Note: the PDK is modified. The flow below ran on ASAP7 with modified .lib files, in which the cells' delays, pin capacitances and power were randomly rescaled. The results are therefore not those of the original ASAP7. The other PDK files (.lef, .gds, wire RC) are unchanged.

[src/rtl/hazard_pkg.sv]
// Shared types and constants for the pipeline hazard unit.
// Holds the hazard FSM state enum, the forward-select encodings, the memory
// wait timeout and the operand forward-select helper.
package hazard_pkg;

  localparam int unsigned REG_W  = 4;
  localparam int unsigned FWD_W  = 2;
  localparam int unsigned WAIT_W = 4;
  localparam int unsigned CNT_W  = 16;

  typedef enum logic {
    RUN      = 1'b0,
    MEM_WAIT = 1'b1
  } hz_state_t;

  localparam logic [FWD_W-1:0]  FWD_REG     = 2'b00;
  localparam logic [FWD_W-1:0]  FWD_WB      = 2'b01;
  localparam logic [FWD_W-1:0]  FWD_MEM     = 2'b10;
  localparam logic [WAIT_W-1:0] MEM_TIMEOUT = 4'd15;
  // r15 reads the PC, never a forwarded result
  localparam logic [REG_W-1:0]  REG_PC      = 4'd15;

  // Operand source select: the younger M result wins over W.
  function automatic logic [FWD_W-1:0] fwd_sel(
    input logic [REG_W-1:0] ra,
    input logic [REG_W-1:0] wa_m,
    input logic [REG_W-1:0] wa_w,
    input logic             we_m,
    input logic             we_w
  );
    logic [FWD_W-1:0] sel;
    sel = FWD_REG;
    if (ra != REG_PC) begin
      if (we_m && (wa_m == ra)) begin
        sel = FWD_MEM;
      end else if (we_w && (wa_w == ra)) begin
        sel = FWD_WB;
      end
    end
    return sel;
  endfunction

endpackage

[src/rtl/sat_counter16.sv]
// 16-bit event counter that sticks at all-ones instead of wrapping.
// Ports: clk, rst (sync, active-high), inc (count this cycle), count.
module sat_counter16
  import hazard_pkg::*;
(
  input  logic             clk,
  input  logic             rst,
  input  logic             inc,
  output logic [CNT_W-1:0] count
);

  always_ff @(posedge clk) begin
    if (rst) begin
      count <= '0;
    end else if (inc && (count != '1)) begin
      count <= count + CNT_W'(1);
    end
  end

endmodule

[src/rtl/pipe_hazard_unit.sv]
// Hazard unit for a 5-stage pipeline: operand forwarding, load-use stall,
// branch flush and a memory-wait FSM with timeout error.
// Ports: clk, rst (sync, active-high); RA1D/RA2D, RA1E/RA2E source regs;
// WA3E/WA3M/WA3W destination regs; RegWriteM/W, MemtoRegE, BranchTakenE,
// MemReqM/MemAckM; outputs ForwardAE/BE, StallF/D/E/M, FlushD/E/W, MemErr.
// Define HAZARD_PERF_CNT_EN to add the StallCnt/FlushCnt saturating counters.
module pipe_hazard_unit
  import hazard_pkg::*;
(
  input  logic             clk,
  input  logic             rst,
  input  logic [REG_W-1:0] RA1D,
  input  logic [REG_W-1:0] RA2D,
  input  logic [REG_W-1:0] RA1E,
  input  logic [REG_W-1:0] RA2E,
  input  logic [REG_W-1:0] WA3E,
  input  logic [REG_W-1:0] WA3M,
  input  logic [REG_W-1:0] WA3W,
  input  logic             RegWriteM,
  input  logic             RegWriteW,
  input  logic             MemtoRegE,
  input  logic             BranchTakenE,
  input  logic             MemReqM,
  input  logic             MemAckM,
  output logic [FWD_W-1:0] ForwardAE,
  output logic [FWD_W-1:0] ForwardBE,
  output logic             StallF,
  output logic             StallD,
  output logic             StallE,
  output logic             StallM,
  output logic             FlushD,
  output logic             FlushE,
  output logic             FlushW,
  output logic             MemErr
`ifdef HAZARD_PERF_CNT_EN
  ,
  output logic [CNT_W-1:0] StallCnt,
  output logic [CNT_W-1:0] FlushCnt
`endif
);

  hz_state_t         state_q, state_d;
  logic [WAIT_W-1:0] wait_q, wait_d;
  logic              err_q, err_d;
  logic              load_use;
  logic              mem_hold;

  // Forwarding is purely combinational and ignores reset.
  assign ForwardAE = fwd_sel(RA1E, WA3M, WA3W, RegWriteM, RegWriteW);
  assign ForwardBE = fwd_sel(RA2E, WA3M, WA3W, RegWriteM, RegWriteW);

  assign load_use = MemtoRegE && ((WA3E == RA1D) || (WA3E == RA2D));
  // The ack cycle already runs as normal, so the hold drops with the ack.
  assign mem_hold = (state_q == MEM_WAIT) && !MemAckM;
  assign MemErr   = err_q;

  // State, wait counter and sticky error register.
  always_ff @(posedge clk) begin
    if (rst) begin
      state_q <= RUN;
      wait_q  <= '0;
      err_q   <= 1'b0;
    end else begin
      state_q <= state_d;
      wait_q  <= wait_d;
      err_q   <= err_d;
    end
  end

  // Next state and hazard outputs.
  always_comb begin
    state_d = state_q;
    wait_d  = wait_q;
    err_d   = err_q;
    StallF  = 1'b0;
    StallD  = 1'b0;
    StallE  = 1'b0;
    StallM  = 1'b0;
    FlushD  = 1'b0;
    FlushE  = 1'b0;
    FlushW  = 1'b0;

    case (state_q)
      RUN: begin
        if (MemReqM && !MemAckM) begin
          state_d = MEM_WAIT;
          wait_d  = '0;
        end
      end
      MEM_WAIT: begin
        if (MemAckM) begin
          state_d = RUN;
        end else begin
          wait_d = wait_q + WAIT_W'(1);
          // Give up on the access and let the pipe run again.
          if (wait_d == MEM_TIMEOUT) begin
            state_d = RUN;
            err_d   = 1'b1;
          end
        end
      end
      default: state_d = RUN;
    endcase

    if (rst) begin
      // all stalls and flushes held low while in reset
    end else if (mem_hold) begin
      StallF = 1'b1;
      StallD = 1'b1;
      StallE = 1'b1;
      StallM = 1'b1;
      FlushW = 1'b1;
    end else begin
      // A taken branch kills the stalled instruction, so no stall is needed.
      StallF = load_use && !BranchTakenE;
      StallD = load_use && !BranchTakenE;
      FlushD = BranchTakenE;
      FlushE = BranchTakenE || load_use;
    end
  end

`ifdef HAZARD_PERF_CNT_EN
  sat_counter16 u_stall_cnt (
    .clk   (clk),
    .rst   (rst),
    .inc   (StallF),
    .count (StallCnt)
  );

  sat_counter16 u_flush_cnt (
    .clk   (clk),
    .rst   (rst),
    .inc   (FlushD || FlushE),
    .count (FlushCnt)
  );
`endif

endmodule

[config.mk]
export PLATFORM = asap7
export DESIGN_NAME = pipe_hazard_unit
export DESIGN_NICKNAME = d
export VERILOG_FILES = /design/src/rtl/hazard_pkg.sv /design/src/rtl/sat_counter16.sv /design/src/rtl/pipe_hazard_unit.sv
export SDC_FILE = /design/constraint.sdc
export NUM_CORES = 1
export LEC_CHECK = 0
export BUFFER_PORTS_ARGS = -buffer_cell BUFx2_ASAP7_75t_R
export CORE_ASPECT_RATIO = 1.25
export CORE_UTILIZATION = 46
export CORNER = TC
export CTS_CLUSTER_SIZE = 16
export DETAILED_ROUTE_END_ITERATION = 16
export PLACE_DENSITY = 0.81
export RECOVER_POWER = 25
export SLEW_MARGIN = 20
export SYNTH_ARGS = -nofsm -noshare
export SYNTH_HDL_FRONTEND = slang
export SYNTH_SLANG_ARGS = --single-unit
export TC_NLDM_LIB_FILES = /design/modified/asap7sc7p5t_AO_RVT_TT_nldm_211120.lib /design/modified/asap7sc7p5t_INVBUF_RVT_TT_nldm_220122.lib /design/modified/asap7sc7p5t_OA_RVT_TT_nldm_211120.lib /design/modified/asap7sc7p5t_SIMPLE_RVT_TT_nldm_211120.lib /design/modified/asap7sc7p5t_SEQ_RVT_TT_nldm_220123.lib
export TNS_END_PERCENT = 30
[constraint.sdc]
# times in ps, capacitances in fF
create_clock -name clk -period 345 [get_ports clk]
set_input_delay 69 -clock clk [delete_from_list [all_inputs] [get_ports clk]]
set_output_delay 69 -clock clk [all_outputs]
set_load 5 [all_outputs]
[asap7_excerpts/config.mk]
# Excerpt of asap7/config.mk
# A value set with ?= is a default, which the design's own settings replace.
export DONT_USE_CELLS          = *x1p*_ASAP7* *xp*_ASAP7*
export DONT_USE_CELLS          += SDF* ICG*
export MIN_ROUTING_LAYER       ?= M2
export MIN_CLK_ROUTING_LAYER   ?= M4
export MAX_ROUTING_LAYER       ?= M7
[asap7_excerpts/tech.lef]
# Excerpt of asap7/lef/asap7_tech_1x_201209.lef
LAYER M2
  TYPE ROUTING ;
  DIRECTION HORIZONTAL ;
  WIDTH 0.018 ;
  PITCH 0.045 0.036 ;
END M2
LAYER M3
  TYPE ROUTING ;
  DIRECTION VERTICAL ;
  PITCH 0.036 ;
  WIDTH 0.018 ;
END M3
LAYER M4
  TYPE ROUTING ;
  DIRECTION HORIZONTAL ;
  PITCH 0.048 ;
  WIDTH 0.024 ;
END M4
LAYER M5
  TYPE ROUTING ;
  DIRECTION VERTICAL ;
  PITCH 0.048 ;
  WIDTH 0.024 ;
END M5
LAYER M6
  TYPE ROUTING ;
  DIRECTION HORIZONTAL ;
  PITCH 0.064 ;
  WIDTH 0.032 ;
END M6
LAYER M7
  TYPE ROUTING ;
  DIRECTION VERTICAL ;
  PITCH 0.064 ;
  WIDTH 0.032 ;
  TYPE ROUTING ;
  DIRECTION VERTICAL ;
END M7
# Excerpt of asap7/lef/asap7sc7p5t_28_R_1x_220121a.lef
SITE asap7sc7p5t
  CLASS CORE ;
  SIZE 0.054 BY 0.270 ;
END asap7sc7p5t
[asap7_excerpts/setRC.tcl]
# Excerpt of asap7/setRC.tcl
# Resistance in kohm and capacitance in fF, per um of wire. Final timing uses extracted values instead.
set_layer_rc -layer M2 -resistance 4.62311E-02 -capacitance 1.84542E-01
set_layer_rc -layer M3 -resistance 3.63251E-02 -capacitance 1.53955E-01
set_layer_rc -layer M4 -resistance 2.03083E-02 -capacitance 1.89434E-01
set_layer_rc -layer M5 -resistance 1.93005E-02 -capacitance 1.71593E-01
set_layer_rc -layer M6 -resistance 1.18619E-02 -capacitance 1.76146E-01
set_layer_rc -layer M7 -resistance 1.25311E-02 -capacitance 1.47030E-01
set_wire_rc -signal -resistance 3.23151E-02 -capacitance 1.73323E-01
set_wire_rc -clock -resistance 5.13971E-02 -capacitance 1.44549E-01
[asap7_excerpts/modified/cells.lib]
/* modified .lib (not the original values) */
/* Excerpt of the modified library that the flow read. It holds, for a selection of cell families,
   the type with the most total area after synthesis of the first run. Some cells of the worst setup
   path after synthesis of the first run are included. Some of that path's arcs have their delay
   table, with only the index points near the path's slews and loads. Where several tables fit an
   arc's edges, the slowest sets its delay; tables that set no delay on this path are left out.
   Further tables are examples, with their first few index points only. All files have the units and
   conditions of the first. Other cells, attributes and tables are omitted. */
/* /design/modified/asap7sc7p5t_AO_RVT_TT_nldm_211120.lib (modified) */
library (asap7sc7p5t_AO_RVT_TT_nldm_211120) {
  delay_model : table_lookup;
  capacitive_load_unit (1,ff);
  leakage_power_unit : "1pW";
  time_unit : "1ps";
  voltage_unit : "1V";
  nom_voltage : 0.7;
  lu_table_template (delay_template_7x7_x1) {
    variable_1 : input_net_transition;
    variable_2 : total_output_net_capacitance;
  }
  cell (AO21x1_ASAP7_75t_R) {
    area : 0.08748;
    pin (Y) {
      direction : output;
      function : "(A1 * A2) + (B)";
      timing () {
        related_pin : "B";
        timing_sense : positive_unate;
        timing_type : combinational;
        when : "(!A1 * A2)";
        cell_rise (delay_template_7x7_x1) {
          index_1 ("40, 80");
          index_2 ("1.44, 2.88, 5.76, 11.52");
          values ( \
            "38.4106, 47.2422, 64.4052, 98.3109", \
            "46.9174, 55.6917, 72.8758, 106.958" \
          );
        }
      }
    }
    pin (A1) {
      direction : input;
      capacitance : 0.611627;
    }
    pin (A2) {
      direction : input;
      capacitance : 0.627022;
    }
    pin (B) {
      direction : input;
      capacitance : 0.627811;
    }
  }
  cell (AOI21x1_ASAP7_75t_R) {
    area : 0.11664;
    leakage_power () {
      value : 260.266;
    }
    pin (Y) {
      direction : output;
      function : "(!A1 * !B) + (!A2 * !B)";
    }
    pin (A1) {
      direction : input;
      capacitance : 1.22377;
    }
    pin (A2) {
      direction : input;
      capacitance : 1.05962;
    }
    pin (B) {
      direction : input;
      capacitance : 1.24781;
    }
  }
}
/* /design/modified/asap7sc7p5t_INVBUF_RVT_TT_nldm_220122.lib (modified) */
library (asap7sc7p5t_INVBUF_RVT_TT_nldm_211120) {
  lu_table_template (delay_template_7x7_x1) {
    variable_1 : input_net_transition;
    variable_2 : total_output_net_capacitance;
  }
  cell (BUFx2_ASAP7_75t_R) {
    area : 0.0729;
    leakage_power () {
      value : 186.904;
    }
    pin (Y) {
      direction : output;
      function : "A";
      timing () {
        related_pin : "A";
        timing_sense : positive_unate;
        timing_type : combinational;
        cell_rise (delay_template_7x7_x1) {
          index_1 ("40, 80");
          index_2 ("1.44, 2.88, 5.76");
          values ( \
            "42.8251, 48.112, 57.5405", \
            "54.212, 59.6564, 69.1532" \
          );
        }
      }
    }
    pin (A) {
      direction : input;
      capacitance : 0.512908;
    }
  }
  cell (BUFx6f_ASAP7_75t_R) {
    area : 0.1458;
    pin (Y) {
      direction : output;
      function : "A";
      timing () {
        related_pin : "A";
        timing_sense : positive_unate;
        timing_type : combinational;
        cell_fall (delay_template_7x7_x1) {
          index_1 ("10, 20, 40");
          index_2 ("2.88, 5.76");
          values ( \
            "27.413, 30.9011", \
            "32.9536, 36.3923", \
            "42.2742, 45.8836" \
          );
        }
      }
    }
    pin (A) {
      direction : input;
      capacitance : 1.15476;
    }
  }
  cell (INVx1_ASAP7_75t_R) {
    area : 0.04374;
    leakage_power () {
      value : 84.412;
    }
    pin (Y) {
      direction : output;
      function : "!A";
      timing () {
        related_pin : "A";
        timing_sense : negative_unate;
        timing_type : combinational;
        cell_rise (delay_template_7x7_x1) {
          index_1 ("5, 10");
          index_2 ("0.72, 1.44, 2.88");
          values ( \
            "7.87415, 11.219, 17.7561", \
            "9.91727, 13.2421, 19.7367" \
          );
        }
      }
    }
    pin (A) {
      direction : input;
      capacitance : 0.564134;
    }
  }
}
/* /design/modified/asap7sc7p5t_OA_RVT_TT_nldm_211120.lib (modified) */
library (asap7sc7p5t_OA_RVT_TT_nldm_211120) {
  lu_table_template (delay_template_7x7_x1) {
    variable_1 : input_net_transition;
    variable_2 : total_output_net_capacitance;
  }
  cell (OAI21x1_ASAP7_75t_R) {
    area : 0.11664;
    leakage_power () {
      value : 148.49;
    }
    pin (Y) {
      direction : output;
      function : "(!A1 * !A2) + (!B)";
      timing () {
        related_pin : "A1";
        timing_sense : negative_unate;
        timing_type : combinational;
        cell_rise (delay_template_7x7_x1) {
          index_1 ("5, 10");
          index_2 ("0.72, 1.44, 2.88");
          values ( \
            "16.6339, 21.2221, 30.3279", \
            "19.0762, 23.7105, 32.8738" \
          );
        }
      }
    }
    pin (A1) {
      direction : input;
      capacitance : 1.3905;
    }
    pin (A2) {
      direction : input;
      capacitance : 1.19062;
    }
    pin (B) {
      direction : input;
      capacitance : 1.56336;
    }
  }
}
/* /design/modified/asap7sc7p5t_SIMPLE_RVT_TT_nldm_211120.lib (modified) */
library (asap7sc7p5t_SIMPLE_RVT_TT_nldm_211120) {
  lu_table_template (delay_template_7x7_x1) {
    variable_1 : input_net_transition;
    variable_2 : total_output_net_capacitance;
  }
  power_lut_template (power_template_7x7_x1) {
    variable_1 : input_transition_time;
    variable_2 : total_output_net_capacitance;
  }
  cell (AND3x1_ASAP7_75t_R) {
    area : 0.08748;
    leakage_power () {
      value : 126.958;
    }
    pin (Y) {
      direction : output;
      function : "(A * B * C)";
      timing () {
        related_pin : "A";
        timing_sense : positive_unate;
        timing_type : combinational;
        cell_rise (delay_template_7x7_x1) {
          index_1 ("5, 10");
          index_2 ("0.72, 1.44, 2.88");
          values ( \
            "21.2461, 24.915, 31.1896", \
            "22.503, 26.2178, 32.4203" \
          );
        }
      }
      internal_power () {
        related_pin : "C";
        rise_power (power_template_7x7_x1) {
          index_1 ("5, 10");
          index_2 ("0.72, 1.44");
          values ( \
            "0.143263, 0.149513", \
            "0.138552, 0.144515" \
          );
        }
      }
    }
    pin (A) {
      direction : input;
      capacitance : 0.477702;
    }
    pin (B) {
      direction : input;
      capacitance : 0.447942;
    }
    pin (C) {
      direction : input;
      capacitance : 0.447355;
    }
  }
  cell (NAND2x1_ASAP7_75t_R) {
    area : 0.08748;
    leakage_power () {
      value : 113.132;
    }
    pin (Y) {
      direction : output;
      function : "(!A) + (!B)";
      timing () {
        related_pin : "A";
        timing_sense : negative_unate;
        timing_type : combinational;
        cell_rise (delay_template_7x7_x1) {
          index_1 ("5, 10");
          index_2 ("0.72, 1.44");
          values ( \
            "9.54693, 12.274", \
            "11.1251, 13.9417" \
          );
        }
      }
    }
    pin (A) {
      direction : input;
      capacitance : 1.14861;
    }
    pin (B) {
      direction : input;
      capacitance : 1.14878;
    }
  }
  cell (NOR2x1_ASAP7_75t_R) {
    area : 0.08748;
    leakage_power () {
      value : 110.785;
    }
    pin (Y) {
      direction : output;
      function : "(!A * !B)";
      timing () {
        related_pin : "B";
        timing_sense : negative_unate;
        timing_type : combinational;
        cell_rise (delay_template_7x7_x1) {
          index_1 ("5, 10, 20");
          index_2 ("5.76, 11.52");
          values ( \
            "30.2888, 54.5028", \
            "31.9764, 56.2192", \
            "35.5284, 59.6913" \
          );
        }
      }
    }
    pin (A) {
      direction : input;
      capacitance : 1.15156;
    }
    pin (B) {
      direction : input;
      capacitance : 1.16976;
    }
  }
  cell (OR2x6_ASAP7_75t_R) {
    area : 0.17496;
    pin (Y) {
      direction : output;
      function : "(A) + (B)";
      timing () {
        related_pin : "A";
        timing_sense : positive_unate;
        timing_type : combinational;
        cell_fall (delay_template_7x7_x1) {
          index_1 ("10, 20");
          index_2 ("2.88, 5.76");
          values ( \
            "25.3769, 28.1329", \
            "28.1918, 30.8888" \
          );
        }
      }
    }
    pin (A) {
      direction : input;
      capacitance : 1.25061;
    }
    pin (B) {
      direction : input;
      capacitance : 1.23359;
    }
  }
  cell (OR4x1_ASAP7_75t_R) {
    area : 0.10206;
    leakage_power () {
      value : 87.9386;
    }
    pin (Y) {
      direction : output;
      function : "(A) + (B) + (C) + (D)";
    }
    pin (A) {
      direction : input;
      capacitance : 0.733295;
    }
    pin (B) {
      direction : input;
      capacitance : 0.678782;
    }
    pin (C) {
      direction : input;
      capacitance : 0.673766;
    }
    pin (D) {
      direction : input;
      capacitance : 0.697695;
    }
  }
  cell (XOR2x2_ASAP7_75t_R) {
    area : 0.16038;
    leakage_power () {
      value : 418.766;
    }
    pin (Y) {
      direction : output;
      function : "(A * !B) + (!A * B)";
      timing () {
        related_pin : "A";
        timing_sense : positive_unate;
        timing_type : combinational;
        when : "!B";
        cell_rise (delay_template_7x7_x1) {
          index_1 ("5, 10");
          index_2 ("1.44, 2.88, 5.76");
          values ( \
            "22.3974, 26.1959, 32.7059", \
            "23.5703, 27.3662, 33.8761" \
          );
        }
      }
      internal_power () {
        related_pin : "B";
        when : "!A";
        rise_power (power_template_7x7_x1) {
          index_1 ("5, 10");
          index_2 ("1.44, 2.88, 5.76");
          values ( \
            "0.30105, 0.310465, 0.3225", \
            "0.296789, 0.306724, 0.318926" \
          );
        }
      }
    }
    pin (A) {
      direction : input;
      capacitance : 0.920837;
    }
    pin (B) {
      direction : input;
      capacitance : 0.972031;
    }
  }
}
/* /design/modified/asap7sc7p5t_SEQ_RVT_TT_nldm_220123.lib (modified) */
library (asap7sc7p5t_SEQ_RVT_TT_nldm_220123) {
  lu_table_template (delay_template_7x7) {
    variable_1 : input_net_transition;
    variable_2 : total_output_net_capacitance;
  }
  power_lut_template (passive_power_template_7x1) {
    variable_1 : input_transition_time;
  }
  cell (DFFHQNx1_ASAP7_75t_R) {
    area : 0.2916;
    leakage_power () {
      value : 489.34;
    }
    pin (QN) {
      direction : output;
      function : "IQN";
      timing () {
        related_pin : "CLK";
        timing_sense : non_unate;
        timing_type : rising_edge;
        cell_fall (delay_template_7x7) {
          index_1 ("5, 10");
          index_2 ("0.72, 1.44");
          values ( \
            "45.3965, 50.6291", \
            "47.1353, 52.3665" \
          );
        }
      }
    }
    pin (CLK) {
      direction : input;
      capacitance : 0.398778;
      internal_power () {
        when : "(!D * !QN)";
        fall_power (passive_power_template_7x1) {
          index_1 ("5, 10");
          values ( \
            "0.84354, 0.838495" \
          );
        }
      }
    }
    pin (D) {
      direction : input;
      capacitance : 0.46941;
    }
    ff (IQN,IQNN) {
      clocked_on : "CLK";
      next_state : "!D";
    }
  }
}
(results with the modified .lib)
* Word level (Yosys, flattened, before mapping)
Cells that the tools add are included. W data, S select, Z words.
Storage, ports and cells: flip-flop bits (word level) 6, input bits 36, output and inout bits 12, word-level logic and storage cells 52
Cells by class: add/sub/neg operators 1, equality and inequality tests 11, muxes and demuxes 21, bitwise logic cells 2, reduce and logical (&&, ||, !) cells 14
Operators by type and width (number):
- $eq A4 B4 Y1 | 6
- $mux W1 | 13
- $logic_and A1 B1 Y1 | 8
- $mux W2 | 4
- $mux W4 | 2
- $ne A4 B4 Y1 const B | 2
- $pmux W4 S2 | 1
- $add A4 B1 Y4 const B | 1
- $eq A4 B4 Y1 const B | 1
- $ne A2 B2 Y1 const B | 2
- $reduce_and A3 Y1 | 1
- $logic_not A1 Y1 | 2
- $logic_or A1 B1 Y1 | 2
- $not A1 Y1 | 2
- $pmux W1 S2 | 1
- $reduce_and A2 Y1 | 1

* Logic depth before layout (Yosys ltp)
Gate-level depths: netlist of the first run.
depth in word-level cells 6, mapped depth 5

* Worst setup path after synthesis of the first run
No wires, ideal clock.
path type reg-to-output, from reg state_q, to out StallF, arrival time 285.1 ps, required time 276.0 ps, path slack -9.1 ps, cell stages (with the launch flop) 6, path buffers 2, cell sequence DFFHQNx1 > BUFx6f > OR2x6 > NOR2x1 > AO21x1 > BUFx2
Between the ends: cells in the longest elaborated chain, start to end 3
Ends and longest elaborated chain:
- start: declaration | RTL line pipe_hazard_unit.sv:42 | hz_state_t state_q, state_d;
- start signal: assignment | RTL line pipe_hazard_unit.sv:64 | state_q <= state_d;
- $logic_and A1 B1 Y1 | RTL line pipe_hazard_unit.sv:54 | assign mem_hold = (state_q == MEM_WAIT) && !MemAckM;
- $mux W1 (2 in series)
- end: declaration | RTL line pipe_hazard_unit.sv:27 | output logic StallF,
No other way between the ends.

* Final worst setup path of the first run
from in WA3M[3], to out ForwardAE[1]
Between the ends: cells in the longest elaborated chain, start to end 4
Ends and longest elaborated chain:
- start: declaration | RTL line pipe_hazard_unit.sv:17 | input logic [REG_W-1:0] WA3M,
- $eq A4 B4 Y1 | RTL line hazard_pkg.sv:34 | if (we_m && (wa_m == ra)) begin
- $logic_and A1 B1 Y1 | RTL line hazard_pkg.sv:34
- $mux W2 | RTL line hazard_pkg.sv:34
- $mux W2 | RTL line hazard_pkg.sv:33 | if (ra != REG_PC) begin
- end: declaration | RTL line pipe_hazard_unit.sv:25 | output logic [FWD_W-1:0] ForwardAE,
No other way between the ends.

* The excerpt's cells in the synthesized netlist of the first run
Instances and area:
- XOR2x2 | number 13, total area 2.085 um^2
- DFFHQNx1 | number 6, total area 1.750 um^2
- AND3x1 | number 9, total area 0.787 um^2
- OR4x1 | number 7, total area 0.714 um^2
- INVx1 | number 14, total area 0.612 um^2
- AOI21x1 | number 4, total area 0.467 um^2
- BUFx2 | number 6, total area 0.437 um^2
- NAND2x1 | number 5, total area 0.437 um^2
- AO21x1 | number 4, total area 0.350 um^2
- OAI21x1 | number 3, total area 0.350 um^2
- NOR2x1 | number 3, total area 0.262 um^2
- OR2x6 | number 1, total area 0.175 um^2
- BUFx6f | number 1, total area 0.146 um^2
- types not in the excerpt (9) | number 20, total area 2.479 um^2
- total | number 96, total area 11.052 um^2

* Worst setup path after synthesis of the first run, arc by arc
No wires, ideal clock.
Start of the path: path type reg-to-output, launch clock arrival 0.0 ps
Arcs:
- DFFHQNx1 | pins CLK -> QN, edge in and out rise -> fall, input slew 0.0 ps, load 1.15 fF, arc delay 46.8 ps, output arrival 46.8 ps
- BUFx6f | pins A -> Y, edge in and out fall -> fall, input slew 22.5 ps, load 5.67 fF, arc delay 37.5 ps, output arrival 84.3 ps
- OR2x6 | pins A -> Y, edge in and out fall -> fall, input slew 17.7 ps, load 5.24 fF, arc delay 29.8 ps, output arrival 114.0 ps
- NOR2x1 | pins B -> Y, edge in and out fall -> rise, input slew 13.5 ps, load 6.65 fF, arc delay 37.0 ps, output arrival 151.0 ps
- AO21x1 | pins B -> Y, edge in and out rise -> rise, input slew 65.8 ps, load 5.51 fF, arc delay 68.4 ps, output arrival 219.4 ps
- BUFx2 | pins A -> Y, edge in and out rise -> rise, input slew 76.9 ps, load 5.00 fF, arc delay 65.7 ps, output arrival 285.1 ps
At the end point: arrival time 285.1 ps, required time 276.0 ps, path slack -9.1 ps

(results with the modified .lib)
==> results.yml, run 1 <==
min_path:
  hold_path.class: "primary input to flip-flop"
critical_path:
  critPathLaunchType: "primary input"
  path_buf_inv: 3
  cpMaxStageDelayCell: "AO222x2"
  crit_family: "compound AO/OA/AOI/OAI gates"
  cp.required_ps: 276
  path_cells: "BUFx2 -> INVx2 -> AO222x2 -> OR4x1 -> AOI21x1 -> BUFx3"
  path_class: "primary input to primary output"
  slowest_delay_ps: 61
  arrival_ps: 275
  end_kind: "primary output"
  crit_fanout: 2
global_routing:
  gr-total-overflow: 0
  grt_use_total: 0.0703
  grt_pass1_vias: 1170
  grt_max_degree: 8
  grt_pass1_wl_um: 444
sta:
  slew_viol_final: 0
  fin_crit_sh: 0.998
  fin_crit_ps: 344
  finalSetupViolations: 0
  hold_violations: 0
  hold_slack_ps: 43.8
  tns_ps: 0
  max_freq_mhz: 2900
  rsz0062_at_grt: "yes"
  worst_pin_slew_ps: 67.4
  relSlewSlack: 0.789
  skew_ps: 2.25
status:
  status: "completed"
finish:
  n_fill_cell: 141
  fin_nets: 185
  drive_gt1_frac: 0.585
  n_antenna_cell: 0
  instances_no_fill: 187
  area_delta_synth_final_pct: 45.8
cts:
  cts_root_buffer: "BUFx2"
  clk_latency_ps: 58
  clk_pin_slew_worst_paths_ps: 18
  cts-htree-levels: 1
  cts.path.max_buffers: 2
  cts_tree: "built"
  numCtsBuffers: 3
  cts_sinks: 6
synth:
  ys.warnings.count: 1
  synth_compound_area_frac: 0.165
  yosys.area_share.simple: 0.293
  synth_cell_types: 22
  synth_xor_area_frac: 0.276
  synthTopCellsByArea: "XOR2x2 19%, DFFHQNx1 16%, XNOR2x2 8.7%, AND3x1 7.1%, OR4x1 6.5%"
  synth_top_area_share: 0.189
  synthesis.area_um2: 11.1
  synth_fp_nets: 132
  postSynthAreaPerCell_um2: 0.115
  synth_area_leader_cell: "XOR2x2"
  yosysSeqAreaShare: 0.158
  synth-seq-cells: 6
  synth_comb_area_leader: "simple AND/OR/NAND/NOR gates"
  yosys.area_share.adder: 0
  syn_inst: 96
job:
  maxCapViolCount: 0
placement:
  hpwl_um: 235
  gp_congestion: 0.533
  io_buffer_count: 47
  place_inst: 183
floorplanning:
  dieArea_um2: 47.8
  chipHeight_um: 7.48
  fp.dieW_um: 6.38
  core_area_um2: 23.3
  std_cell_rows: 20
  initial_core_util: 0.474
  ioPinCount: 48
route:
  vias: 1022
  ant_nets: 0
  routedWlPerCell_um: 1.35
  dr.pass1.iters: 2
  drc_errors: 0
  wirelength_m2_um: 66
  m3_length_um: 134
  finalWirelength_um: 252
  wl_m4_um: 21
  drtIter0Drc: 8
  via_per_inst: 5.47
pwr:
  p_total_mw: 0.0862
  p_per_area_mw_per_mm2: 5350
  ir_drop_mv: 2.23
  p_leak_nw: 20.5
==> final cells by class <==
cell class                 instances  area [µm²]  share of cell area
timing repair buffer              55        4.21               0.262
tap                               40        1.17              0.0724
clock buffer                       3       0.219              0.0136
multi-input combinational         69        8.12               0.504
inverter                          14       0.642              0.0398
sequential                         6        1.75               0.109
==> cell usage in the layout (no fill, tap or decap), types with 4 or more instances in the layout <==
master | netlist | layout
NAND2x1 | 5 | 5
OR3x1 | 4 | 4
BUFx3 | 0 | 9
AND3x1 | 9 | 9
OR4x1 | 7 | 7
DFFHQNx1 | 6 | 6
INVx1 | 14 | 12
XOR2x2 | 13 | 13
AOI21x1 | 4 | 4
BUFx2 | 6 | 48
XNOR2x2 | 6 | 6
==> cell usage after synthesis (all sizes together) <==
| cell type | count |
|---|---|
| XOR2 | 13 |
| OA211 | 2 |
| OR2 | 2 |
| BUF | 7 |
| AO222 | 1 |
| XNOR2 | 6 |
| OAI22 | 1 |
| DFFHQN | 6 |
| OAI21 | 3 |
| INV | 14 |
| OA21 | 1 |
| OR5 | 1 |
| AOI21 | 4 |
| OR4 | 7 |
| OR3 | 4 |
| AND3 | 9 |
| AND4 | 3 |
| NAND2 | 5 |
| NOR2 | 3 |
| AO21 | 4 |
==> final timing paths <==
path	cells past startpoint	slack (ps)	endpoint	startpoint
worst max-delay path	6	0.7	ForwardAE[1]	WA3M[3]
worst min-delay path	2	44	wait_q[1]	rst
worst max register to register	4	103	wait_q[3]	state_q
worst min register to register	1	61	MemErr	MemErr
==> where the power goes <==
part	switching [mW]	total, mW	leakage (nW)	internal, mW
clock	0.00677	0.0149	0.280	0.00818
sequential	0.000494	0.0313	2.81	0.0308
combinational	0.0151	0.0399	17.4	0.0247
total	0.0224	0.0862	20.5	0.0638
==> logic make-up (layout without fill, tap and decap cells) <==
family / after synthesis / in the layout
XOR/XNOR: 19 / 19
buffers and inverters: 21 / 72
AO/OA/AOI/OAI: 16 / 16
flip-flops: 6 / 6
AND/OR/NAND/NOR: 34 / 34
==> registers in the layout (all words and copies together), names as in the netlist <==
| name | flops |
|---|---|
| wait_q | 4 |
| state_q | 1 |
| MemErr | 1 |
==> repair_timing <==
action,in CTS,in global routing
setup buffers,1,0
endpoints found under the hold margin,0,0
resized for setup,4,1
pin swaps,1,0
setup endpoints to repair,2,2
hold buffers,0,0
==> per-stage QoR <==
step / setup slack [ps] / util / instance area [µm²]
6_report: 0.663 / 0.691 / 16.1
3_3_place_gp: -13.3 / 0.675 / 15.7
5_1_grt: -4.97 / 0.691 / 16.1
2_1_floorplan: 10.6 / - / 11.1
4_1_cts: 0.287 / 0.691 / 16.1
3_5_place_dp: -16.1 / 0.675 / 15.7
==> metal layers <==
metal / global-route usage / share of wire
M7: 0 / 0
M6: 0 / 0
M5: 0.0541 / 0.12
M4: 0.0279 / 0.083
M3: 0.158 / 0.53
M2: 0.102 / 0.26
Note: power is estimated with default switching activity, not from simulation.
==> run 2, diff against run 1 <==
- PLACE_DENSITY: 0.81 -> 0.83
- REMOVE_ABC_BUFFERS: not set -> 1
(results with the modified .lib)
==> run 2 against run 1 <==
  * Critical path depth shrank 1
  * Count of clock-buffer cells in the layout stayed put
  * Setup slack improved by 2.6 ps
  * Sequential share of layout area is 0.45 points lower
  * Flip-flop and latch count is the same
  * Via count rose by 5.1%
  * Hold slack better by 1.1 ps
  * Clock power hardly changed
  * Non-clock buffer count grew 8
  * Largest power group unchanged
==> results.yml, run 2 (synthesized netlist as in run 1, its figures left out) <==
sta:
  relSlewSlack: 0.783
  hold_violations: 0
  tns_ps: 0
  slew_viol_final: 0
  finalSetupViolations: 0
  max_freq_mhz: 2930
  fin_crit_sh: 0.991
  skew_ps: 2.28
  worst_pin_slew_ps: 69.3
  rsz0062_at_grt: "yes"
  fin_crit_ps: 342
global_routing:
  grt_use_total: 0.0702
  grt_max_degree: 8
  grt_pass1_vias: 1102
  gr-total-overflow: 0
  grt_pass1_wl_um: 434
cts:
  cts_tree: "built"
  cts.path.max_buffers: 2
  cts-htree-levels: 1
  numCtsBuffers: 3
  cts_root_buffer: "BUFx2"
  cts_sinks: 6
  clk_latency_ps: 58
  clk_pin_slew_worst_paths_ps: 19
critical_path:
  cp.required_ps: 276
  r2r-end: "wait_q[3]"
  end_kind: "primary output"
  path_class: "primary input to primary output"
  critPathLaunchType: "primary input"
  r2r_slack_ps: 87
  crit_fanout: 3
  arrival_ps: 273
  r2r_start: "state_q"
  r2r_cells: 4
finish:
  multi_input_area_um2: 8.11
  n_fill_cell: 135
  n_antenna_cell: 0
  top_register: "wait_q"
  drive_gt1_frac: 0.613
  ff_latch_area_um2: 1.76
  final_common_cell: "BUFx2"
  layout_common_cells: "45 x BUFx2, 19 x BUFx3, 13 x XOR2x2, 11 x INVx1, 9 x AND3x1"
  largest_reg_flops: 4
  instances_no_fill: 195
  area_delta_synth_final_pct: 53.3
  fin_nets: 193
  stdcell_area_um2: 16.9
floorplanning:
  dieArea_um2: 47.8
  std_cell_rows: 20
  fp.dieW_um: 6.38
  ioPinCount: 48
  chipHeight_um: 7.48
  initial_core_util: 0.474
  core_area_um2: 23.3
route:
  drc_errors: 0
  ant_nets: 0
  drtIter0Drc: 12
  via_per_inst: 5.51
  finalWirelength_um: 267
  vias: 1074
  routedWlPerCell_um: 1.37
  dr.pass1.iters: 2
status:
  status: "completed"
pwr:
  ir_drop_mv: 2.32
  p_per_area_mw_per_mm2: 5240
  p_leak_nw: 22.4
placement:
  place_inst: 186
  gp_congestion: 0.525
  io_buffer_count: 47
  postPlaceCellArea_um2: 16.0
  hpwl_um: 231
min_path:
  min_path_cells: 2
  hp-start: "rst"
  hold_path.class: "primary input to flip-flop"
  min_to: "wait_q[1]"
job:
  maxCapViolCount: 0
-- run 2: cell types whose count changed in the layout (fill, tap and decap cells not counted), sizes merged --
cell | before | now
BUF | 58 | 66
-- run 2: worst max path at each step --
stage | startpoint | end | cells after the start
3_3_place_gp | WA3M[1] | ForwardAE[1] | 6
4_1_cts | state_q | StallD | 4
3_5_place_dp | WA3M[1] | ForwardAE[1] | 6
2_1_floorplan | state_q | StallD | 3
5_1_grt | RA1E[3] | ForwardAE[1] | 5
6_report | RA1E[3] | ForwardAE[1] | 5
-- run 2: routing by layer --
layer  vias up  GRT usage  wire, µm
M2         539      0.114        78
M6           0          0         0
M7           -          0         0
M4          27     0.0384        28
M3          65      0.146       137
M5           0     0.0462        22
M1         443          -         -
-- run 2: final cells by class --
| class | instances | area share |
|---|---|---|
| flip-flops and latches | 6 | 0.104 |
| multi-input cells | 69 | 0.478 |
| repair buffers | 63 | 0.296 |
| inverters | 14 | 0.0396 |
| well taps | 40 | 0.0688 |
| clock buffers | 3 | 0.0129 |
-- run 2: critical path, cell delays in order --
cell and delay (ps):
BUFx2 28, AO222x2 66, OR4x1 44, AOI21x1 22, BUFx3 42
-- run 2: power breakdown --
part	switching, mW	total (mW)	internal, mW
logic	0.0155	0.0421	0.0265
registers	0.000653	0.0315	0.0309
clock network	0.00695	0.0151	0.00818
-- run 2: what timing repair did --
| item | 4_1_cts | 5_1_grt |
|---|---|---|
| cloned | 0 | 0 |
| setup buffers | 0 | 6 |
| pin swaps | 2 | 2 |
| resized for setup | 6 | 8 |
| hold buffers | 0 | 0 |
| setup endpoints to repair | 4 | 5 |
-- run 2: through the flow --
step                 util  worst slack (ps)  power (mW)  hold WS, ps
floorplan               -             -15.1      0.0574         57.0
global placement    0.686             -5.49      0.0721         59.8
detailed placement  0.686             -8.95      0.0727         61.1
CTS                 0.699            -0.653      0.0871         44.3
global route        0.726             -1.56      0.0912         42.7
finish              0.726              3.22      0.0887         45.0
==> run 3, diff against run 2 <==
- CORE_UTILIZATION: 46 -> 41
- PLACE_DENSITY: 0.83 -> 0.79
- SYNTH_HIERARCHICAL: not set -> 1
- SYNTH_MINIMUM_KEEP_SIZE: not set -> 0
- clock period: 345 -> 270 ps (I/O delays scaled with it)
(results with the modified .lib)
==> run 3 against run 2 <==
  * The run now ends with setup timing unresolved
  * Hold slack better by 15 ps
  * Non-clock buffer count rose by 2
  * Via count is 2.9% higher
  * Sequential power grew 26%
  * Clock skew about the same
  * Largest cell class unchanged
  * Register-to-register slack worse by 94 ps
  * Final cell count increased by 2.1%
  * First-iteration DRC count down 50%
  * Combinational power increased by 41%
==> results.yml, run 3 <==
finish:
  n_antenna_cell: 0
  area_delta_synth_final_pct: 65.6
  layout_common_cells: "34 x BUFx2, 21 x BUFx3, 13 x XOR2x2, 11 x INVx1, 9 x AND3x1"
  stdcell_area_um2: 18.3
  final_common_cell: "BUFx2"
  multi_input_area_um2: 8.16
  largest_reg_flops: 4
  top_register: "wait_q"
  fin_nets: 195
  n_fill_cell: 142
  drive_gt1_frac: 0.618
  ff_latch_area_um2: 1.75
  utilization: 0.703
route:
  finalWirelength_um: 291
  ant_nets: 0
  drtIter0Drc: 6
  routedWlPerCell_um: 1.46
  via_per_inst: 5.55
  dr.pass1.iters: 2
  drc_errors: 0
  vias: 1105
critical_path:
  path_cells: "BUFx2 -> AO222x2 -> OR4x1 -> AOI21x1 -> BUFx3"
  arrival_ps: 253
  cp.required_ps: 216
  slowest_delay_ps: 62
  path_buf_inv: 2
  end_kind: "primary output"
  crit_fanout: 2
  r2r_start: "state_q"
  r2r-end: "wait_q[3]"
  r2r_slack_ps: -7
  crit_family: "compound AO/OA/AOI/OAI gates"
  path_class: "primary input to primary output"
  cpMaxStageDelayCell: "AO222x2"
  r2r_cells: 5
  critPathLaunchType: "primary input"
cts:
  cts_sinks: 6
  cts-htree-levels: 1
  cts_tree: "built"
  clk_pin_slew_worst_paths_ps: 18
  numCtsBuffers: 3
  postCtsHoldBufs: 0
  cts.path.max_buffers: 2
  cts_root_buffer: "BUFx2"
  clk_latency_ps: 57
synth:
  yosysSeqAreaShare: 0.158
  ys.warnings.count: 32
  dominantRegCellSynth: "DFFHQNx1"
  postSynthAreaPerCell_um2: 0.115
  synth_top_area_share: 0.189
  synth_cell_types: 22
  synthesis.area_um2: 11.1
  synthTopCellsByArea: "XOR2x2 19%, DFFHQNx1 16%, XNOR2x2 8.7%, AND3x1 7.1%, OR4x1 6.5%"
  synth_area_leader_cell: "XOR2x2"
  synthTopCellsByCount: "14 x INVx1, 13 x XOR2x2, 9 x AND3x1"
  synth-seq-cells: 6
  synth.most_common_cell: "INVx1"
  postSynth.asyncResetShare: 0
  syn_inst: 96
global_routing:
  grt_pass1_wl_um: 469
  grt_max_degree: 7
  grt_pass1_vias: 1179
  gr-total-overflow: 0
  grt_use_total: 0.0723
pwr:
  swShare: 0.254
  pwr-share-comb: 0.504
  power_switching_mw: 0.0300
  seq_power_share: 0.336
  ir_drop_mv: 3.13
  p_total_mw: 0.118
  p_per_area_mw_per_mm2: 6450
  p_leak_nw: 25.7
  p_int_mw: 0.0880
  pwr-share-clk: 0.159
min_path:
  min_path_cells: 1
  hp-start: "MemErr"
  min_to: "MemErr"
  hold_path.class: "flip-flop to flip-flop"
placement:
  hpwl_um: 248
  postPlaceCellArea_um2: 16.7
  io_buffer_count: 47
  gp_congestion: 0.519
floorplanning:
  fp.dieW_um: 6.64
  ioPinCount: 48
  std_cell_rows: 21
  initial_core_util: 0.425
  chipHeight_um: 7.80
  core_area_um2: 26.0
  dieArea_um2: 51.8
sta:
  setup_ws_ps: -37.3
  skew_ps: 2.24
  fin_crit_sh: 1.14
  finalSetupViolations: 8
  fin_crit_ps: 307
  slew_viol_final: 0
  relSlewSlack: 0.839
  worst_pin_slew_ps: 51.4
  max_freq_mhz: 3250
  tns_ps: -174
  hold_slack_ps: 59.8
  rsz0062_at_grt: "yes"
  hold_violations: 0
status:
  violations: "setup timing"
  status: "complete, but fails checks"
job:
  maxCapViolCount: 0
==> run 3: cell type report <==
cell class / instances / share of cell area
well taps: 42 / 0.0669
repair buffers: 65 / 0.340
clock buffers: 3 / 0.0120
multi-input cells: 69 / 0.446
flip-flops and latches: 6 / 0.0956
inverters: 14 / 0.0390
==> run 3: logic make-up after synthesis <==
logic type,synth area share
AOI/OAI and AO/OA,0.165
xor gates and xnor gates,0.276
buffers and inverters,0.108
DFF,0.158
and+or+nand+nor,0.293
==> run 3: worst max path at each step <==
| stage | start | endpoint | slack, ps | cells after the start |
|---|---|---|---|---|
| 6_report | RA1E[0] | ForwardAE[1] | -37 | 5 |
| 5_1_grt | WA3M[1] | ForwardAE[1] | -41 | 6 |
| 4_1_cts | WA3M[1] | ForwardAE[1] | -36 | 6 |
| 3_5_place_dp | WA3M[1] | ForwardAE[1] | -55 | 6 |
| 3_3_place_gp | WA3M[1] | ForwardAE[1] | -50 | 6 |
| 2_1_floorplan | state_q | StallD | -75 | 3 |
==> run 3: metal layers <==
layer,GRT usage,wire [µm],vias to the layer above
M7,0,0,-
M2,0.120,84,554
M5,0.0427,24,0
M1,-,-,447
M4,0.0373,34,27
M3,0.154,148,77
M6,0,0,0
==> run 3: what timing repair did <==
action,CTS,global route
gates resized for setup,36,8
endpoints found under the setup margin,11,9
setup buffers,1,0
hold endpoints to repair,0,0
pin swaps,14,3
==> run 3: power groups by stage <==
stage               clock, mW  sequential (mW)  combinational, mW
finish                 0.0188           0.0397             0.0595
global route           0.0200           0.0396             0.0613
CTS                    0.0188           0.0397             0.0580
detailed placement          0           0.0411             0.0538
global placement            0           0.0411             0.0531
floorplan                   0           0.0417             0.0316
==> run 3: metrics by stage <==
stage | setup WS, ps | instances
after detailed placement | -54.7 | 195
after global placement | -50.0 | 195
final | -37.3 | 199
after CTS | -36.1 | 199
after global routing | -41.1 | 199
after floorplan | -75.1 | 89
==> run 3: worst reg2reg max path, delay by kind of cell, from the launching register on <==
family	cells	stage delay, ps
buffers and inverters	1	34
AOI/OAI and AO/OA	2	104
and+or+nand+nor	2	76
DFF	1	58
